--- config.mk ---
export PLATFORM = asap7
export DESIGN_NAME = cb_rr_write_arbiter
export DESIGN_NICKNAME = d
export VERILOG_FILES = /design/src/rtl/cb_rr_write_arbiter_pkg.sv /design/src/rtl/cb_rr_write_arbiter_rr_pick.sv /design/src/rtl/cb_rr_write_arbiter.sv
export SDC_FILE = /design/constraint.sdc
export NUM_CORES = 1
export LEC_CHECK = 0
export ABC_AREA = 1
export BUFFER_PORTS_ARGS = -buffer_cell BUFx2_ASAP7_75t_R
export CAP_MARGIN = 20
export CORE_ASPECT_RATIO = 0.7
export CORE_MARGIN = 1
export CORE_UTILIZATION = 35
export CORNER = BC
export CTS_CLUSTER_SIZE = 30
export DETAILED_ROUTE_END_ITERATION = 8
export MAX_ROUTING_LAYER = M5
export PLACE_DENSITY_LB_ADDON = 0.1
export SYNTH_ARGS = -nofsm -noshare
export SYNTH_HDL_FRONTEND = slang
export SYNTH_SLANG_ARGS = --single-unit
export TNS_END_PERCENT = 100
--- constraint.sdc ---
# times in ps, capacitances in fF
create_clock -name clk -period 290 [get_ports clk]
set_input_delay 58 -clock clk [delete_from_list [all_inputs] [get_ports clk]]
set_output_delay 58 -clock clk [all_outputs]
set_load 5 [all_outputs]
--- src/rtl/cb_rr_write_arbiter_pkg.sv ---
// Shared sizing helpers and defaults for the circular-buffer write-side blocks.
package cb_pkg;

    localparam int unsigned CB_DEFAULT_DEPTH = 8;

    function automatic int unsigned cb_cnt_w(input int unsigned depth);
        return unsigned'($clog2(depth + 1));
    endfunction

    function automatic int unsigned cb_id_w(input int unsigned n);
        return (n <= 2) ? 1 : unsigned'($clog2(n));
    endfunction

endpackage

--- src/rtl/cb_rr_write_arbiter_rr_pick.sv ---
// Combinational round-robin picker: first set request at or after ptr, wrapping modulo N.
module rr_pick
    import cb_pkg::*;
#(
    parameter  int unsigned N  = 4,
    localparam int unsigned IW = cb_id_w(N)
) (
    input  logic [N-1:0]  req,
    input  logic [IW-1:0] ptr,
    output logic [N-1:0]  gnt_onehot,
    output logic [IW-1:0] gnt_idx,
    output logic          any
);

    logic [IW:0]   sum;
    logic [IW-1:0] pos;

    // Wider sum so the modulo wrap also works when N is not a power of two.
    always_comb begin
        any        = 1'b0;
        gnt_idx    = '0;
        gnt_onehot = '0;
        sum        = '0;
        pos        = '0;
        for (int unsigned k = 0; k < N; k++) begin
            sum = {1'b0, ptr} + (IW + 1)'(k);
            if (sum >= (IW + 1)'(N)) begin
                sum = sum - (IW + 1)'(N);
            end
            pos = sum[IW-1:0];
            if (!any && req[pos]) begin
                any     = 1'b1;
                gnt_idx = pos;
            end
        end
        gnt_onehot[gnt_idx] = any;
    end

endmodule

--- src/rtl/cb_rr_write_arbiter.sv ---
// Round-robin arbiter sharing one circular_buffer write port among NUM_REQ producers,
// with a conservative credit counter that keeps producers from overfilling the buffer.
module cb_rr_write_arbiter
    import cb_pkg::*;
#(
    parameter  type         T       = logic [31:0],
    parameter  int unsigned DEPTH   = CB_DEFAULT_DEPTH,
    parameter  int unsigned NUM_REQ = 4,
    localparam int unsigned ID_W    = cb_id_w(NUM_REQ),
    localparam int unsigned CNT_W   = cb_cnt_w(DEPTH)
) (
    input  logic               clk,
    input  logic               rst_n,
    input  logic [NUM_REQ-1:0] req_valid,
    input  T                   req_data [NUM_REQ],
    output logic [NUM_REQ-1:0] req_ready,
    input  logic               pause,
    output logic               cb_write_en,
    output T                   cb_write_data,
    output logic [ID_W-1:0]    grant_id,
    input  logic               cb_read_en,
    input  logic               cb_empty,
    input  logic               cb_full,
    output logic [CNT_W-1:0]   occupancy
);

    logic [ID_W-1:0]    rr_ptr;
    logic [NUM_REQ-1:0] gnt_onehot;
    logic [ID_W-1:0]    gnt_idx;
    logic               any;
    logic               avail;
    logic               push;
    logic               pop;

    rr_pick #(
        .N (NUM_REQ)
    ) u_pick (
        .req        (req_valid),
        .ptr        (rr_ptr),
        .gnt_onehot (gnt_onehot),
        .gnt_idx    (gnt_idx),
        .any        (any)
    );

    // A pop in the full cycle does not free a credit until the next cycle.
    always_comb begin
        avail     = (occupancy < CNT_W'(DEPTH)) && !pause && rst_n;
        req_ready = avail ? gnt_onehot : '0;
        push      = avail && any;
        pop       = cb_read_en && !cb_empty;
    end

    always_ff @(posedge clk or negedge rst_n) begin
        if (!rst_n) begin
            cb_write_en   <= 1'b0;
            cb_write_data <= '0;
            grant_id      <= '0;
            rr_ptr        <= '0;
            occupancy     <= '0;
        end else begin
            cb_write_en <= push;
            if (push) begin
                cb_write_data <= req_data[gnt_idx];
                grant_id      <= gnt_idx;
                rr_ptr        <= (gnt_idx == ID_W'(NUM_REQ - 1)) ? '0 : gnt_idx + ID_W'(1);
            end
            case ({push, pop})
                2'b10:   occupancy <= occupancy + CNT_W'(1);
                2'b01:   occupancy <= occupancy - CNT_W'(1);
                default: occupancy <= occupancy;
            endcase
        end
    end

    a_occ_bound : assert property (@(posedge clk) disable iff (!rst_n)
        occupancy <= CNT_W'(DEPTH))
        else $error("occupancy above DEPTH");

    a_write_full : assert property (@(posedge clk) disable iff (!rst_n)
        !(cb_write_en && cb_full))
        else $error("write issued into full buffer");

    a_ready_onehot : assert property (@(posedge clk) disable iff (!rst_n)
        $countones(req_ready) <= 1)
        else $error("more than one req_ready set");

endmodule
After elaboration in Yosys (flattened, before gate mapping)
Cells that the tools add are included.

operators by class
  $add $sub $neg = 10
  $lt $le $gt $ge = 12
  equal/unequal tests = 3
  multiplexer cells = 28
  bitwise logic cells = 2
  reduce and logical (&&, ||, !) cells = 14

operator list
  operator                                             count
  binary-select mux 32 bit (select 2 bit)              1
  2-to-1 mux 32 bit                                    2
  2-to-1 mux 2 bit                                     9
  < comparator 2 x 3 -> 1 bit, second input constant   5
  >= comparator 3 bit, second input constant           4
  2-to-1 mux 1 bit                                     9
  binary-select mux 1 bit (select 2 bit)               4
  logical AND 1 bit                                    8
  case mux 4 bit (2 select lines)                      1
  subtractor 2 x 1 -> 2 bit, second input constant     4
  adder 2 x 2 -> 3 bit, second input constant          2
  zero test 1 bit                                      5
  adder 4 x 1 -> 4 bit, second input constant          1
  AND 4 bit                                            1
  == test 2 bit, second input constant                 2
  < comparator 4 bit, second input constant            1
  2-to-1 mux 4 bit                                     1
  subtractor 4 x 1 -> 4 bit, second input constant     1
  adder 2 x 1 -> 3 bit, second input constant          1
  >= comparator 2 x 3 -> 1 bit, second input constant  1
  NOT 2 -> 3 bit                                       1
  adder 2 x 1 -> 2 bit, second input constant          1
  demux 1 bit (select 2 bit)                           1
  == test 2 x 1 -> 1 bit, second input constant        1
  2 further kinds                                      2

storage, ports and cells
  register bits = 41
  output and inout port bits = 43
  word-level logic and storage cells = 74

Depth between registers and ports, before layout
Gate-level depths: netlist (run 1).

  depth after elaboration = 20
  gate-level depth with buffers = 14
  mapped depth without buffers = 12

Modules after synthesis
Synthesis (run 1) repeated with hierarchy kept, for this count alone.

unflattened totals
  cells, all modules = 457
  area, all modules = 54.442 um^2

by module, submodules not included
  module               times used  cells an instance  area each (um^2)
  cb_rr_write_arbiter  1           384                47.356
  rr_pick              1           73                 7.086

Worst setup path after synthesis (run 1)
No wires, ideal clock.

  path kind = reg2out
  start point = register rr_ptr[0]
  end point = output port req_ready[0]
  arrival time = 246.8 ps
  slack = -14.8 ps
  cell stages (with the launch flop) = 13
  path through = DFFASRHQNx1 BUFx6f NOR2x1 NOR2x1 NOR2x1 NOR2x1 NAND2x1 NOR2x1 AOI21x1 BUFx6f BUFx12f BUFx12f AND3x1

between the ends
  longest elaborated chain between the ends = 20

ends and longest elaborated chain
  what                                                           line                       RTL
  start, declared                                                cb_rr_write_arbiter.sv:27  logic [ID_W-1:0] rr_ptr;
  start signal, assigned                                         cb_rr_write_arbiter.sv:65  rr_ptr <= (gnt_idx == ID_W'(NUM_REQ - 1)) ? '0 : gnt_idx + ID_W'(1);
  branches (longest 18 deep; another with adder 2 x 1 -> 3 bit)  --
  AND 4 bit (no line) *                                          --
  2-to-1 mux 4 bit *                                             cb_rr_write_arbiter.sv:48  req_ready = avail ? gnt_onehot : '0;
  end, declared                                                  cb_rr_write_arbiter.sv:16  output logic [NUM_REQ-1:0] req_ready,

Every way passes the cells marked *. The select of a mux whose other input is x is not followed.

Final worst setup path (run 1)
  start point = register rr_ptr[0]
  end point = output port req_ready[2]

Same word-level chain as after synthesis.

==> impl_metrics.env, run 1 <==
export IMPL_status="finished with violations"
export IMPL_violations="negative setup slack"
export IMPL_finalSetupTns_ps=-184
export IMPL_numCtsBuffers=5
export IMPL_ys_ff_latch=41
export IMPL_tightest_slew_ps=105
export IMPL_drv_slew=0
export IMPL_setup_violations_final=13
export IMPL_synth_distinct_cells=27
export IMPL_htree_levels=2
export IMPL_path_cells="BUFx6f > XOR2x2 > NOR2x1 > OAI21x1 > NOR2x1 > NOR2x1 > AOI21x1 > OR2x2 > NOR2x2 > BUFx6f"
export IMPL_clk_pin_slew_worst_paths_ps=20
export IMPL_dpl_cell_count=878
export IMPL_cts_buffer_depth=2
export IMPL_port_buffers=179
export IMPL_r2r_end="cb_write_data[22]"
export IMPL_min_from="req_data[127]"
export IMPL_dr_wl_m3_um=715
export IMPL_hpwl_mm=1.29
export IMPL_post_drt_wl_per_cell_um=1.88
export IMPL_drv_cap=0
export IMPL_synth_main_ff_cell="DFFASRHQNx1"
export IMPL_clk_latency_ps=43
export IMPL_synth_comb_area_leader="simple AND/OR/NAND/NOR gates"
export IMPL_max_freq_ghz=3.01
export IMPL_wl_mm=1.71
export IMPL_viasPerCell=6.05
export IMPL_grt_total_usage=0.112
export IMPL_drt_first_pass_iters=2
export IMPL_drc_errors=0
export IMPL_root_buffer="BUFx4"
export IMPL_path_max_fanout=8
export IMPL_yosysTopAreaCellShare=0.241
export IMPL_synth_area_per_cell_um2=0.113
export IMPL_areaGrowthSynthToFinish_pct=37.1
export IMPL_cpMostUsedCell="NOR2x1"
export IMPL_wl_m4_um=211
export IMPL_reg2reg_setup_slack_ps=-5
export IMPL_antenna_cells=0
export IMPL_synth_xor_area_share=0.0125
export IMPL_synth_common_cells="INVx1 (118), NOR2x1 (87), NAND2x1 (82), OAI21x1 (76), AOI21x1 (69)"
export IMPL_critPathArrivalTime_ps=274
export IMPL_start_util=0.360
export IMPL_m2_length_um=719
export IMPL_slowest_delay_ps=55
export IMPL_reg2reg_depth=13
export IMPL_async_flop_share=1.00
export IMPL_synth_adder_area_share=0.00317
export IMPL_stdcell_count=907
export IMPL_drive_above_1_share=0.341
export IMPL_die_height_um=13.3
export IMPL_hold_end="cb_write_data[31]"
export IMPL_ant_nets=0
export IMPL_finalCriticalPeriod_ps=332
export IMPL_nets=963
export IMPL_cts_sinks=41
export IMPL_die_area_um2=243
export IMPL_die_w_um=18.2
export IMPL_netlist_area_um2=64.4
export IMPL_grt_pass1_vias=5552
export IMPL_cts_tree="done"
export IMPL_synth_most_common_cell="INVx1"
export IMPL_seq_area_frac_synth=0.241
export IMPL_crit_path_start_kind="flip-flop"
export IMPL_fin_ws_ps=-41.9
export IMPL_yosysWarnings=1
export IMPL_holdPathStages=5
export IMPL_yosys_area_share_simple=0.331
export IMPL_dr_total_vias=5484
export IMPL_grt_pass1_wl_mm=2.68
export IMPL_r2r_start="rr_ptr[0]"
export IMPL_gp_congestion=0.587
export IMPL_netlist_instances=568
export IMPL_ios=181
export IMPL_synth_area_leaders="DFFASRHQNx1 (24%), OAI21x1 (14%), AOI21x1 (12%), NOR2x1 (12%), NAND2x1 (11%)"
export IMPL_hold_class="input port to flip-flop"
export IMPL_path_buf_inv=2
export IMPL_grt_max_degree=42
export IMPL_fin_crit_sh=1.14
export IMPL_row_count=41
export IMPL_hold_violations=0
export IMPL_crit_type="flip-flop to primary output"
export IMPL_first_iter_violations=55
export IMPL_crit_path_end_kind="primary output"
export IMPL_cp_slowest_cell="DFFASRHQNx1"
export IMPL_finClkSkew_ps=2.62
export IMPL_synth_top_area_cell="DFFASRHQNx1"
export IMPL_crit_family="simple AND/OR/NAND/NOR gates"
export IMPL_dp_slack_ps=-9.42
export IMPL_crit_required_ps=232
export IMPL_rsz0062_at_grt="true"
export IMPL_overflow=0
export IMPL_slew_headroom=0.673
export IMPL_synth_compound_area_frac=0.272
export IMPL_core_area_um2=179
[worst max-delay path by stage]
stage / slack, ps / to / cells after the start / start
final: -42 / req_ready[2] / 10 / rr_ptr[0]
after global routing: -54 / req_ready[3] / 10 / rr_ptr[0]
after CTS: -42 / req_ready[2] / 11 / rr_ptr[0]
after detailed placement: -9 / req_ready[3] / 10 / rr_ptr[0]
after global placement: -8 / req_ready[3] / 10 / rr_ptr[0]
after floorplan: -4 / req_ready[0] / 12 / rr_ptr[0]
[stage by stage]
stage,area (µm²),hold WS [ps],util
floorplan,66.5,37.0,-
global placement,83.4,38.2,0.466
detailed placement,83.4,38.4,0.466
CTS,86.9,37.3,0.486
global route,88.3,37.4,0.494
finish,88.3,37.4,0.494
[cell type report]
cell class | count | area (µm²)
tie cells | 41 | 1.79
well taps | 82 | 2.39
clock buffers | 8 | 1.05
repair buffers | 245 | 21.8
multi-input cells | 371 | 40.5
fillers | 993 | 90.5
flip-flops and latches | 41 | 15.5
inverters | 119 | 5.23
[worst reg2reg max path, stage delays in order, from the launching register on]
cell and delay (ps):
DFFASRHQNx1 55, BUFx6f 24, XOR2x2 35, NOR2x1 14, OAI21x1 19, NOR2x1 12
NOR2x1 9, AOI21x1 15, BUFx3 21, BUFx6f 19, BUFx24 25, OAI21x1 15
NAND2x1 9, OAI21x1 9
[cell families after synthesis]
logic type / after synthesis
XOR/XNOR: 5
AND/OR/NAND/NOR: 214
other: 1
flip-flops: 41
adder cells (fa/ha/maj): 1
AO/OA/AOI/OAI: 151
buffers and inverters: 155
[registers in the layout (all words and copies together), names as in the netlist]
signal and count:
cb_write_en 1, rr_ptr 2, cb_write_data 32, occupancy 4
grant_id 2
[repair_timing]
item | in CTS | in global routing
endpoints found under the setup margin | 30 | 35
pin swaps | 10 | 5
hold buffers | 0 | 0
setup buffers | 12 | 4
cloned | 3 | 4
gates resized for setup | 23 | 11
[per-layer routing]
metal	vias up	part of all wire	global-route usage
M7	-	0	-
M6	0	0	-
M5	0	0.036	0.0199
M4	86	0.12	0.0441
M3	334	0.42	0.154
M2	2859	0.42	0.204
M1	2205	-	-
[cell usage in the layout, fill, tap and decap left out, types with 6 or more instances in the layout]
cell type,synthesis,final
AOI21x1,69,69
BUFx2,17,176
BUFx3,6,45
BUFx4,0,6
BUFx6f,6,14
DFFASRHQNx1,41,41
INVx1,118,117
NAND2x1,82,79
NOR2x1,87,81
NOR2x2,1,7
NOR3x1,33,33
OAI21x1,76,76
TIEHIx1,1,41
Power of run 1 is left out: the tool's default activity adds up to more than one toggle a clock period on the data nets, which glitch-free logic cannot reach.
==> run 2: changes to the inputs <==
--- a/config.mk
+++ b/config.mk
@@ -10,7 +10,7 @@
 export CAP_MARGIN = 20
 export CORE_ASPECT_RATIO = 0.7
 export CORE_MARGIN = 1
-export CORE_UTILIZATION = 35
+export CORE_UTILIZATION = 47
 export CORNER = BC
 export CTS_CLUSTER_SIZE = 30
 export DETAILED_ROUTE_END_ITERATION = 8
==> run 2 against run 1 <==
Effect of this change: the run still ends with negative setup slack unresolved; first-iteration DRC count is 33% higher; critical path depth unchanged; final area decreased by 3.6%; die area down 22%; hold slack got worse by 2.1 ps; core utilization is 15 points higher; largest cell class unchanged; flip-flop and latch count is the same; setup slack better by 3.7 ps.
==> impl_metrics.env, run 2 (synthesized netlist as in run 1, its figures left out) <==
export IMPL_status="finished with violations"
export IMPL_violations="negative setup slack"
export IMPL_finalCriticalPeriod_ps=328
export IMPL_cts_hold_buffers=0
export IMPL_overflow=0
export IMPL_clk_latency_ps=42
export IMPL_drv_cap=0
export IMPL_mostFrequentLayoutCells="BUFx2 (176), INVx1 (115), NOR2x1 (81)"
export IMPL_first_iter_violations=73
export IMPL_cts_sinks=41
export IMPL_ant_nets=0
export IMPL_htree_levels=2
export IMPL_crit_path_end_kind="primary output"
export IMPL_hold_class="input port to async pin"
export IMPL_viasPerCell=6.16
export IMPL_grt_pass1_wl_mm=2.52
export IMPL_drc_errors=0
export IMPL_cts_tree="done"
export IMPL_post_drt_wl_per_cell_um=1.73
export IMPL_fin_ws_ps=-38.2
export IMPL_whs_ps=35.2
export IMPL_setup_violations_final=34
export IMPL_root_buffer="BUFx4"
export IMPL_slew_headroom=0.626
export IMPL_hpwl_mm=1.19
export IMPL_clk_pin_slew_worst_paths_ps=19
export IMPL_gp_congestion=0.645
export IMPL_reg2reg_setup_slack_ps=-17
export IMPL_crit_required_ps=232
export IMPL_largest_register="cb_write_data"
export IMPL_antenna_cells=0
export IMPL_fin_util=0.646
export IMPL_die_height_um=11.8
export IMPL_grt_pass1_vias=5382
export IMPL_grt_max_degree=42
export IMPL_rsz0062_at_grt="true"
export IMPL_areaGrowthSynthToFinish_pct=32.1
export IMPL_top_regs="cb_write_data (32), occupancy (4)"
export IMPL_crit_type="flip-flop to primary output"
export IMPL_numCtsBuffers=5
export IMPL_drive_above_1_share=0.327
export IMPL_max_freq_ghz=3.05
export IMPL_die_area_um2=189
export IMPL_fillCellCount=759
export IMPL_critPathArrivalTime_ps=270
export IMPL_finClkSkew_ps=1.91
export IMPL_largest_register_ffs=32
export IMPL_grt_total_usage=0.132
export IMPL_core_area_um2=132
export IMPL_start_util=0.489
export IMPL_dr_total_vias=5387
export IMPL_wl_mm=1.51
export IMPL_ios=181
export IMPL_die_w_um=16.0
export IMPL_crit_path_start_kind="flip-flop"
export IMPL_dp_slack_ps=-6.54
export IMPL_drv_slew=0
export IMPL_fin_crit_sh=1.13
export IMPL_row_count=35
export IMPL_path_max_fanout=5
export IMPL_drt_first_pass_iters=3
export IMPL_nets=942
export IMPL_hold_violations=0
export IMPL_tightest_slew_ps=120
export IMPL_cts_buffer_depth=2
export IMPL_final_common_cell="BUFx2"
export IMPL_port_buffers=179
-- run 2: cell types whose count changed in the layout (fill, tap and decap cells not counted), sizes merged --
cell  delta
BUF     -22
INV      +1
-- run 2: area by class of cell --
cell class | count | area (µm²) | area share
Clock buffer | 7 | 0.758 | 0.00891
Clock inverter | 1 | 0.0729 | 0.000857
Inverter | 119 | 5.26 | 0.0618
Multi-Input combinational cell | 371 | 40.7 | 0.478
Sequential cell | 41 | 15.5 | 0.183
Tap cell | 70 | 2.04 | 0.0240
Tie cell | 41 | 1.79 | 0.0211
Timing Repair Buffer | 224 | 18.9 | 0.223
-- run 2: stage by stage --
stage               TNS (ps)  instance area [µm²]  std cells
floorplan              -7.85                 66.5        608
global placement       -7.47                 82.3        855
detailed placement     -12.2                 82.3        855
CTS                     -131                 84.7        873
global route            -676                 85.1        874
finish                  -354                 85.1        874
-- run 2: worst paths after layout --
check | startpoint | to | cells after the start
min in group clk | grant_id[1] | grant_id[1] | 1
setup / recovery | rr_ptr[0] | req_ready[2] | 10
setup reg to reg | rr_ptr[0] | cb_write_data[4] | 13
hold / removal | rst_n | cb_write_data[26] | 2
max in group asynchronous | rst_n | cb_write_en | 2
hold reg to reg | grant_id[1] | grant_id[1] | 1
-- run 2: routing by layer --
layer / track usage / wire [µm] / vias to the layer above / part of all wire
M1: - / - / 2162 / -
M2: 0.231 / 603 / 2805 / 0.40
M3: 0.187 / 660 / 323 / 0.44
M4: 0.0442 / 161 / 97 / 0.11
M5: 0.0354 / 89 / 0 / 0.059
M6: - / 0 / 0 / 0
M7: - / 0 / - / 0
-- run 2: critical path: stages, from the launching register on --
cell and delay (ps):
DFFASRHQNx1 53, BUFx6f 22, XOR2x2 32, OAI21x1 14, NAND2x1 13, NOR2x1 14, NOR2x1 12, AOI21x1 17
OR2x2 25, NOR2x2 8, BUFx6f 14
-- run 2: repair_timing --
item / CTS / global route
gates resized for setup: 19 / 3
gates cloned: 1 / 0
hold endpoints to repair: 0 / 0
setup buffers: 9 / 1
setup endpoints to repair: 8 / 37
pin swaps: 8 / 1
Power of run 2 is left out for the same reason.
==> run 3: changes to the inputs <==
--- a/config.mk
+++ b/config.mk
@@ -7,7 +7,7 @@
 export LEC_CHECK = 0
 export ABC_AREA = 1
 export BUFFER_PORTS_ARGS = -buffer_cell BUFx2_ASAP7_75t_R
-export CAP_MARGIN = 20
+export CAP_MARGIN = 10
 export CORE_ASPECT_RATIO = 0.7
 export CORE_MARGIN = 1
 export CORE_UTILIZATION = 47
@@ -16,6 +16,7 @@
 export DETAILED_ROUTE_END_ITERATION = 8
 export MAX_ROUTING_LAYER = M5
 export PLACE_DENSITY_LB_ADDON = 0.1
+export SKIP_LAST_GASP = 1
 export SYNTH_ARGS = -nofsm -noshare
 export SYNTH_HDL_FRONTEND = slang
 export SYNTH_SLANG_ARGS = --single-unit
==> run 3 against run 2 <==
Effect of this change: critical path depth stayed put; register-to-register slack better by 2 ps; largest cell class unchanged; the flow still finishes with violations (negative setup slack); fmax is 0.12% higher; setup slack better by 0.39 ps; clock skew is 0.23 ps higher; final area is 0.19% lower.
==> impl_metrics.env, run 3 (synthesized netlist as in run 1, its figures left out) <==
export IMPL_fin_util=0.645
export IMPL_tightest_slew_ps=114
export IMPL_max_freq_ghz=3.05
export IMPL_setup_violations_final=32
export IMPL_ios=181
export IMPL_largest_register="cb_write_data"
export IMPL_fin_ws_ps=-37.8
export IMPL_slew_headroom=0.644
export IMPL_grt_pass1_vias=5371
export IMPL_seq_area_um2=15.5
export IMPL_reg2reg_setup_slack_ps=-15
export IMPL_root_buffer="BUFx4"
export IMPL_path_max_fanout=5
export IMPL_dr_wl_m3_um=654
export IMPL_drive_above_1_share=0.326
export IMPL_finalSetupTns_ps=-315
export IMPL_hold_class="input port to async pin"
export IMPL_hold_violations=0
export IMPL_drt_first_pass_iters=3
export IMPL_viasPerCell=6.18
export IMPL_path_buf_inv=2
export IMPL_first_iter_violations=70
export IMPL_whs_ps=35.2
export IMPL_die_w_um=16.0
export IMPL_final_common_cell="BUFx2"
export IMPL_overflow=0
export IMPL_violations="negative setup slack"
export IMPL_fillCellCount=750
export IMPL_critPathArrivalTime_ps=270
export IMPL_finalCriticalPeriod_ps=328
export IMPL_numCtsBuffers=5
export IMPL_r2r_end="cb_write_data[2]"
export IMPL_largest_register_ffs=32
export IMPL_htree_levels=2
export IMPL_hpwl_mm=1.19
export IMPL_wl_mm=1.52
export IMPL_slowest_delay_ps=53
export IMPL_finClkSkew_ps=2.15
export IMPL_areaGrowthSynthToFinish_pct=31.9
export IMPL_nets=942
export IMPL_cts_hold_buffers=0
export IMPL_crit_path_start_kind="flip-flop"
export IMPL_gp_congestion=0.645
export IMPL_die_height_um=11.8
export IMPL_ant_nets=0
export IMPL_crit_family="simple AND/OR/NAND/NOR gates"
export IMPL_grt_total_usage=0.132
export IMPL_cp_slowest_cell="DFFASRHQNx1"
export IMPL_dr_total_vias=5398
export IMPL_fin_crit_sh=1.13
export IMPL_m2_length_um=602
export IMPL_die_area_um2=189
export IMPL_antenna_cells=0
export IMPL_drv_cap=0
export IMPL_cts_sinks=41
export IMPL_crit_required_ps=232
export IMPL_drc_errors=0
export IMPL_status="finished with violations"
export IMPL_r2r_start="rr_ptr[0]"
export IMPL_clk_pin_slew_worst_paths_ps=19
export IMPL_clk_latency_ps=42
export IMPL_row_count=35
export IMPL_start_util=0.489
export IMPL_post_drt_wl_per_cell_um=1.73
export IMPL_cts_buffer_depth=2
export IMPL_wl_m4_um=168
export IMPL_multi_input_area_um2=40.6
export IMPL_path_cells="BUFx6f > XOR2x2 > OAI21x1 > NAND2x1 > NOR2x1 > NOR2x1 > AOI21x1 > OR2x2 > NOR2x2 > BUFx6f"
export IMPL_crit_type="flip-flop to primary output"
export IMPL_crit_path_end_kind="primary output"
export IMPL_top_regs="cb_write_data (32), occupancy (4)"
export IMPL_grt_max_degree=42
export IMPL_port_buffers=179
export IMPL_cts_tree="done"
export IMPL_top_layer="M5"
export IMPL_drv_slew=0
export IMPL_reg2reg_depth=11
export IMPL_rsz0062_at_grt="true"
export IMPL_grt_pass1_wl_mm=2.51
export IMPL_core_area_um2=132
export IMPL_mostFrequentLayoutCells="BUFx2 (177), INVx1 (115), NOR2x1 (81)"
==> run 3: changes by cell type in the layout (fill, tap and decap cells not counted) <==
cell,change
BUFx12f,+1
BUFx2,+1
BUFx3,+1
BUFx4,+1
BUFx4f,-1
BUFx6f,-3
NOR3x1,+1
NOR3x2,-1
==> run 3: worst max-delay path by stage <==
stage                   end          from  depth (start not counted)
2_1_floorplan  req_ready[0]     rr_ptr[0]                         12
6_report       req_ready[2]     rr_ptr[0]                         10
3_3_place_gp   req_ready[2]  req_valid[2]                         12
4_1_cts        req_ready[2]     rr_ptr[0]                         11
3_5_place_dp   req_ready[2]  req_valid[2]                         12
5_1_grt        req_ready[3]     rr_ptr[0]                         11
==> run 3: timing repair <==
item,4_1_cts,5_1_grt
setup endpoints to repair,8,36
gates resized for setup,13,3
pin swaps,7,0
cloned,1,1
setup buffers,9,0
==> run 3: per-stage QoR <==
| step | setup slack [ps] | cells | area [µm²] |
|---|---|---|---|
| final | -37.8 | 874 | 84.9 |
| after global routing | -50.7 | 874 | 84.9 |
| after CTS | -36.6 | 873 | 84.5 |
| after detailed placement | -6.54 | 855 | 82.3 |
| after global placement | -5.32 | 855 | 82.3 |
| after floorplan | -3.64 | 608 | 66.5 |
==> run 3: worst register-to-register path, stage delays in order, from the launching register on <==
cell         delay (ps)
DFFASRHQNx1          53
INVx2                23
NOR2x2               16
NOR2x2               15
NOR2x1               13
OAI21x1              17
NAND2x2              12
BUFx6f               24
BUFx4                81
AOI21x1              13
NOR3x1               15
OAI21x1              12
==> run 3: cell type report <==
cell class                 count  area share
inverter                     119      0.0620
multi-input combinational    371       0.478
clock inverter                 1    0.000858
tie                           41      0.0211
timing repair buffer         224       0.223
sequential                    41       0.183
tap                           70      0.0240
clock buffer                   7     0.00893
==> run 3: layer usage <==
layer,up-vias,track usage
M1,2162,-
M6,0,-
M5,0,0.0356
M3,317,0.186
M2,2822,0.232
M7,-,-
M4,97,0.0440
Power of run 3 is left out for the same reason.
